**src/rtl/dma_pkg.sv**
```systemverilog
// Shared DMA definitions: read-engine state encoding, address step default and
// the bus read-response bundle used by both source and destination engines.
package dma_pkg;

   localparam int ADDR_STEP_DEF = 4;

   typedef enum logic [2:0] {
      IDLE  = 3'd0,
      CLR   = 3'd1,
      REQ   = 3'd2,
      WAIT  = 3'd3,
      PUSH  = 3'd4,
      DRAIN = 3'd5,
      FIN   = 3'd6
   } rd_state_t;

   typedef struct packed {
      logic        rvalid;
      logic        err;
      logic [31:0] rdata;
   } bus_rsp_t;

endpackage

```
**src/rtl/dma_src_reader.sv**
```systemverilog
// Source-side DMA read engine: one outstanding word read at a time, issued only
// when the downstream FIFO has room, each returned word pushed into the FIFO.
module dma_src_reader
   import dma_pkg::*;
#(
   parameter int ADDR_W    = 32,
   parameter int LEN_W     = 16,
   parameter int ADDR_STEP = ADDR_STEP_DEF
) (
   input  logic              clk,
   input  logic              rstn,
   input  logic              start,
   input  logic              abort,
   input  logic [ADDR_W-1:0] src_addr,
   input  logic [LEN_W-1:0]  len,
   output logic              busy,
   output logic              done,
   output logic              error,
   output logic [LEN_W-1:0]  words_done,
   output logic              bus_req,
   output logic [ADDR_W-1:0] bus_addr,
   input  logic              bus_gnt,
   input  logic              bus_rvalid,
   input  logic [31:0]       bus_rdata,
   input  logic              bus_err,
   output logic              fifo_clear,
   output logic              fifo_wr,
   output logic [31:0]       fifo_wdata,
   input  logic              fifo_full
);

   rd_state_t         state, state_nxt;
   bus_rsp_t          rsp;
   logic [ADDR_W-1:0] addr;
   logic [LEN_W-1:0]  len_q;
   logic [LEN_W-1:0]  cnt_inc;
   logic              busy_d, done_d, clr_d, wr_d;

   assign rsp      = '{rvalid: bus_rvalid, err: bus_err, rdata: bus_rdata};
   assign cnt_inc  = words_done + LEN_W'(1);
   assign bus_req  = (state == REQ) && !fifo_full;
   assign bus_addr = addr;

   always_ff @(posedge clk or negedge rstn) begin
      if (!rstn) state <= IDLE;
      else       state <= state_nxt;
   end

   always_comb begin
      state_nxt = state;
      case (state)
         IDLE:  if (start) state_nxt = CLR;
         CLR:   state_nxt = (abort || len_q == '0) ? FIN : REQ;
         REQ: begin
            if (abort)                 state_nxt = FIN;
            else if (bus_req && bus_gnt) state_nxt = WAIT;
         end
         WAIT: begin
            // Abort coinciding with the response retires the read directly.
            if (rsp.rvalid && (rsp.err || abort)) state_nxt = FIN;
            else if (rsp.rvalid)                  state_nxt = PUSH;
            else if (abort)                       state_nxt = DRAIN;
         end
         PUSH:  state_nxt = (abort || cnt_inc == len_q) ? FIN : REQ;
         DRAIN: if (rsp.rvalid) state_nxt = FIN;
         FIN:   state_nxt = IDLE;
         default: state_nxt = IDLE;
      endcase
   end

   // Strobes are decoded from the next state so they register glitch-free.
   always_comb begin
      busy_d = (state_nxt != IDLE);
      done_d = (state_nxt == FIN);
      clr_d  = (state_nxt == CLR);
      wr_d   = (state_nxt == PUSH);
   end

   always_ff @(posedge clk or negedge rstn) begin
      if (!rstn) begin
         busy       <= 1'b0;
         done       <= 1'b0;
         fifo_clear <= 1'b0;
         fifo_wr    <= 1'b0;
      end else begin
         busy       <= busy_d;
         done       <= done_d;
         fifo_clear <= clr_d;
         fifo_wr    <= wr_d;
      end
   end

   always_ff @(posedge clk or negedge rstn) begin
      if (!rstn) begin
         addr       <= '0;
         len_q      <= '0;
         words_done <= '0;
         error      <= 1'b0;
         fifo_wdata <= '0;
      end else begin
         case (state)
            IDLE: if (start) begin
               addr       <= src_addr;
               len_q      <= len;
               words_done <= '0;
               error      <= 1'b0;
            end
            WAIT: if (rsp.rvalid && !abort) begin
               if (rsp.err) error      <= 1'b1;
               else         fifo_wdata <= rsp.rdata;
            end
            PUSH: begin
               words_done <= cnt_inc;
               addr       <= addr + ADDR_W'(ADDR_STEP);
            end
            default: ;
         endcase
      end
   end

endmodule

```
**config.mk**
```make
export PLATFORM = ihp-sg13g2
export DESIGN_NAME = dma_src_reader
export DESIGN_NICKNAME = d
export VERILOG_FILES = /design/src/rtl/dma_pkg.sv /design/src/rtl/dma_src_reader.sv
export SDC_FILE = /design/constraint.sdc
export NUM_CORES = 1
export LEC_CHECK = 0
export CAP_MARGIN = 10
export CORE_UTILIZATION = 30
export CTS_CLUSTER_DIAMETER = 60
export DETAILED_ROUTE_END_ITERATION = 8
export DONT_BUFFER_PORTS = 1
export PLACE_DENSITY_LB_ADDON = 0.1
export SLEW_MARGIN = 20
export SYNTH_ARGS = -nofsm -noshare
export SYNTH_HDL_FRONTEND = slang
export SYNTH_SLANG_ARGS = --single-unit
```
**constraint.sdc**
```tcl
create_clock -name clk -period 3.3 [get_ports clk]
set_clock_uncertainty 0.1 [all_clocks]
set_input_delay 0.495 -clock clk [delete_from_list [all_inputs] [get_ports clk]]
set_output_delay 0.495 -clock clk [all_outputs]
set_load 0.02 [all_outputs]
```
==> metrics, run 1 <==
first-pass GRT wire length=35.0 mm; largest family of logic cells by synthesized area=simple AND/OR/NAND/NOR gates; simple-gate portion of the synthesized area=18.4%; Die Ht=218 um; hold path cells=2; Distinct cells, synth=35; CORE AREA=33100 um^2; clk buf depth=2; utilization after layout=32.0%; status=finished, violations left; Detailed Route WL=23.7 mm; Cell Rows=48; total CTS buffers=17; relative slew slack=78.6%; DP Wirelength=18.1 mm; die width=218 um; Hold Startpoint=len[6]; Total GRT Usage=6.70%; cells on worst reg2reg path=11; DRT iter0 DRCs=229; number of global-route vias before repair=4375; Setup Buffers After CTS=0; mux contribution to synthesized area=9.22%; max-fanout violation count=1; Cell Area, Synth=10000 um^2; Worst Hold Path EP=len_q[6]; clk slew on worst S/H paths=0.03 ns; H-tree depth=4; post-route minimum period=2.23 ns; Startpoint Class=flop; Final setup viols=0; reg2reg setup slack=1.07 ns; DR pass1 iterations=4; DRC viols=0; RSZ-0062 raised after global routing=false; proportion of layout cells with a drive suffix above 1=3.90%; antenna viol nets, final=0; busiest layer in global routing=Metal2; Congestion Overflow GR=0; failing checks=fanout limit; Metal2 Resource Use GR=16.7%; commonest non-fill, non-tap cell in the layout=dfrbpq_1; synthesized area per cell=17.6 um^2; Placed Cells=564; GR Util Metal4=0%; largest net degree at the start of global routing=105; die footprint=47500 um^2; Critical R2R Capture=fifo_wdata[18]; clock root cell=buf_8; Yosys reg bits=104; final hold slack=0.192 ns; Seq/Total Area, Yosys=50.8%; Sum Neg Setup Slack=0 ns; Hold-fix buffers, CTS=0; post-synthesis compound-gate area fraction=11.8%; ant diodes=0; Final Hold Vio Count=0; Final period util=67.6%; Worst-Skew Late Latency=0.30 ns; DR WL/cell=40.2 um; Mapped Nets=659; antenna violations before repair=0; CP max FO=8; area growth from synthesis to layout=5.50%; Vias=4171; Power Total=5260 uW; Metal3 Use GR=10.7%; Final #Nets=671; Via-to-Cell Ratio=7.08; MaxCap Viol Count=0; number of port buffers=0; Hold WC Path Type=input pin to flop; highest achievable clock rate=448 MHz; Post-CTS Resized=0; # Taps=0; Pleak=1.45 uW; worst r2r src=state[0]; Critical Path RT=3.38 ns; XOR/XNOR Fraction of Synth Area=2.75%; IO Count=174; endpoint type of the worst setup path=flop; Sink Count=104; CTS tree=done; Starting Density=30.3%; Cell Pwr Density=497 nW/um^2; Slew Viols, Final=0; Peak VDD IR=9990 uV; cells after synthesis=571; Non-Filler Instances=589; Critical Path AT=2.31 ns; worst-margin pin slew=0.536 ns; Crit Path Class=flop to flop; most frequent cells in the layout=104 x dfrbpq_1, 51 x mux2_1, 50 x o21ai_1; Syn. warnings=1; global placement routability congestion=0.567
[Yosys cell counts (all sizes together)]
master	number	area share, %
a21o	10	1.3
a21oi	23	2.1
a221oi	15	2.2
a22oi	16	1.7
and2	9	0.81
and3	8	1.0
and4	2	0.29
buf	44	5.1
dfrbpq	104	51
inv	36	2.0
mux2	51	9.2
nand2	37	2.7
nand2b	14	1.3
nand3	16	1.4
nand3b	4	0.51
nand4	14	1.5
nor2	44	3.2
nor2b	3	0.31
nor3	27	2.5
nor4	14	1.6
o21ai	50	4.5
or2	7	0.63
or3	4	0.51
xnor2	14	2.0
xor2	5	0.72
[critical path, stage by stage, from the launching register on]
cell and delay, ns:
dfrbpq_1 0.19, nor2_2 0.06, and2_1 0.14, a21o_1 0.24, nand2_2 0.12, inv_4 0.07, nor3_2 0.12, and2_1 0.13
nor2b_2 0.21, buf_1 0.25, buf_1 0.25, mux2_1 0.21
[per-stage QoR]
step / cell area (um^2) / setup slack (ns)
3_3_place_gp: 9790 / 1.02
6_report: 10600 / 1.07
3_5_place_dp: 9790 / 0.928
4_1_cts: 10600 / 1.01
2_1_floorplan: 10000 / 1.65
5_1_grt: 10600 / 0.840
[cells by family (layout without fill, tap and decap cells)]
| kind of cell | after synthesis | count (layout) |
|---|---|---|
| AOI/OAI and AO/OA | 114 | 114 |
| xor gates and xnor gates | 19 | 19 |
| buffers and inverters | 80 | 98 |
| DFF | 104 | 104 |
| muxes | 51 | 51 |
| and+or+nand+nor | 203 | 203 |
[metal layers]
metal | vias to the layer above | wire, um
Metal2 | 2010 | 12700
Metal1 | 2112 | -
Metal5 | - | 0
Metal3 | 49 | 10700
Metal4 | 0 | 200
[area by class of cell]
type	count	area, um^2
fillers	2194	22500
inverters	36	201
flip-flops and latches	104	5090
clock inverters	8	43.5
multi-input cells	387	4230
repair buffers	37	269
clock buffers	17	749
[where the power goes]
group / internal [uW] / switching, uW / total, uW
Sequential: 2450 / 590 / 3040
Combinational: 567 / 533 / 1100
Clock: 733 / 382 / 1120
[state kept, by name, summed over array words and instances (netlist names)]
register,cells
bus_addr,32
fifo_wdata,32
len_q,16
words_done,16
state,3
busy,1
done,1
error,1
fifo_clear,1
fifo_wr,1
[worst max-delay path by stage]
stage / from / endpoint / slack, ns / depth (start not counted)
final: state[0] / fifo_wdata[18] / 1.07 / 11
after floorplan: start / fifo_wdata[10] / 1.65 / 10
after detailed placement: start / fifo_wdata[18] / 0.93 / 9
after global routing: state[0] / fifo_wdata[17] / 0.84 / 11
after global placement: start / fifo_wdata[17] / 1.02 / 9
after CTS: state[0] / fifo_wdata[18] / 1.01 / 11
(Power assumes the default switching activity.)
==> run 2: changes to the inputs <==
==> constraint.sdc (replaced) <==
create_clock -name clk -period 2.28 [get_ports clk]
set_clock_uncertainty 0.1 [all_clocks]
set_input_delay 0.342 -clock clk [delete_from_list [all_inputs] [get_ports clk]]
set_output_delay 0.342 -clock clk [all_outputs]
set_load 0.02 [all_outputs]
==> metrics, run 2 (synthesis results as in run 1) <==
status=finished, violations left; failing checks=fanout limit; Crit Path Class=flop to flop; endpoint type of the worst setup path=flop; proportion of layout cells with a drive suffix above 1=4.14% (+0.23 points); total CTS buffers=17 (unchanged); area growth from synthesis to layout=7.27%; antenna viol nets, final=0 (unchanged); Cell Rows=48 (unchanged); routed length on Metal4=372 um (+86%); Total GRT Usage=6.68% (-0.016 points); worst-margin pin slew=0.396 ns (-0.140 ns); max-fanout violation count=1 (unchanged); highest achievable clock rate=505 MHz (+13%); DP Wirelength=18.3 mm (+1.2%); die footprint=47500 um^2 (unchanged); first-pass GRT wire length=34.9 mm (-0.15%); DRT iter0 DRCs=201 (-12%); H-tree depth=4 (unchanged); reg2reg setup slack=0.30 ns (-0.77 ns); RSZ-0062 raised after global routing=false; Critical Path AT=2.07 ns (-0.24 ns); Final #Nets=686 (+2.2%); Metal2 WL=12.4 mm (-2.9%); Sink Count=104 (unchanged); Critical Path RT=2.37 ns (-1.01 ns); CP top delay family=simple AND/OR/NAND/NOR gates; IO Count=174 (unchanged); DR WL/cell=39.1 um (-2.6%); Final setup viols=0 (unchanged); DR pass1 iterations=4 (unchanged); Congestion Overflow GR=0 (unchanged); Post-CTS Resized=0 (unchanged); cells on worst reg2reg path=12 (+1); MaxCap Viol Count=0 (unchanged); Detailed Route WL=23.6 mm (-0.14%); Vias=4217 (+1.1%); antenna violations before repair=0 (unchanged); worst r2r src=state[0]; DRC viols=0 (unchanged); slowest stage delay, CP=0.21 ns (-0.04 ns); # Taps=0 (unchanged); relative slew slack=84.2% (+5.6 points); die width=218 um (unchanged); CP Launch Point=state[0]; clk slew on worst S/H paths=0.03 ns (about the same); largest net degree at the start of global routing=105 (unchanged); CTS tree=done; Worst-Skew Late Latency=0.31 ns (about the same); global placement routability congestion=0.556 (-1.9%); Pleak=1.45 uW (-0.12%); WP buf/inv=4 (+1); CP max FO=8 (unchanged); number of port buffers=0 (unchanged); Final Hold Vio Count=0 (unchanged); Die Ht=218 um (unchanged); commonest non-fill, non-tap cell in the layout=dfrbpq_1; ant diodes=0 (unchanged); CORE AREA=33100 um^2 (unchanged); Startpoint Class=flop; Hold WC Path Type=input pin to async pin; post-route minimum period=1.98 ns (-0.251 ns); CP Capture Point=fifo_wdata[18]; CP max-delay cell=mux2_1; Sum Neg Setup Slack=0 ns (unchanged); DR WL Metal3=10.9 mm (+1.6%); clk buf depth=2 (unchanged); clock root cell=buf_8; Starting Density=30.3% (unchanged); Critical R2R Capture=fifo_wdata[18]; Final period util=86.9% (+19 points); Via-to-Cell Ratio=6.98 (-1.4%); Peak VDD IR=14600 uV (+46%); Cell Pwr Density=711 nW/um^2 (+43%); number of global-route vias before repair=4448 (+1.7%); Placed Cells=575 (+2.0%); crit-path cells=nor2_2 > and2_1 > a21o_1 > nand2_2 > inv_4 > nor3_2 > and2_1 > nor2b_2 > buf_8 > buf_8 > buf_1 > mux2_1; Crit. path cell count=12 (+1); Non-Filler Instances=604 (+2.5%); most frequent cells in the layout=104 x dfrbpq_1, 51 x mux2_1, 50 x o21ai_1; Slew Viols, Final=0 (unchanged)
## run 2: cell count changes in the layout (fill, tap and decap cells not counted)
| cell | previous run | this run |
|---|---|---|
| buf_1 | 37 | 46 |
| buf_8 | 1 | 3 |
| dlygate4sd3_1 | 0 | 4 |
## run 2: worst min-delay path by stage
stage                                 to  depth (start not counted)
after floorplan                len_q[15]                          2
after global placement          len_q[4]                          1
after detailed placement        len_q[4]                          1
after CTS                      len_q[13]                          2
after global routing      fifo_wdata[19]                          1
final                      fifo_wdata[6]                          0
## run 2: layer usage
metal / vias up / share of wire [%] / global-route usage (%)
Metal1: 2145 / - / -
Metal5: - / 0 / 0
Metal3: 73 / 46 / 11.1
Metal4: 0 / 1.6 / 0.0743
Metal2: 1999 / 52 / 16.0
## run 2: per-stage QoR
stage          util, %  hold WS [ns]  area [um^2]  setup slack (ns)  power (uW)
2_1_floorplan        -         0.200        10000             0.686        5660
6_report          32.5        0.0422        10800             0.299        7650
4_1_cts           32.3       0.00809        10700             0.263        7740
3_5_place_dp      29.9         0.243         9900             0.250        6090
5_1_grt           32.5       0.00151        10800             0.112        8060
3_3_place_gp      29.9         0.240         9900             0.364        6070
## run 2: layout make-up
type	count	area [um^2]
fill	2162	22300
sequential	104	5090
clock buffer	17	749
multi-input combinational	387	4230
inverter	36	201
timing repair buffer	52	446
clock inverter	8	43.5
## run 2: report_power, final
group	internal [uW]	switching, uW	total, uW
logic	861	801	1660
clock network	1060	555	1620
registers	3550	821	4370
## run 2: timing repair
item | in CTS | in global routing
hold endpoints to repair | 0 | 3
setup endpoints to repair | 0 | 0
hold buffers | 0 | 4
setup buffers | 0 | 0
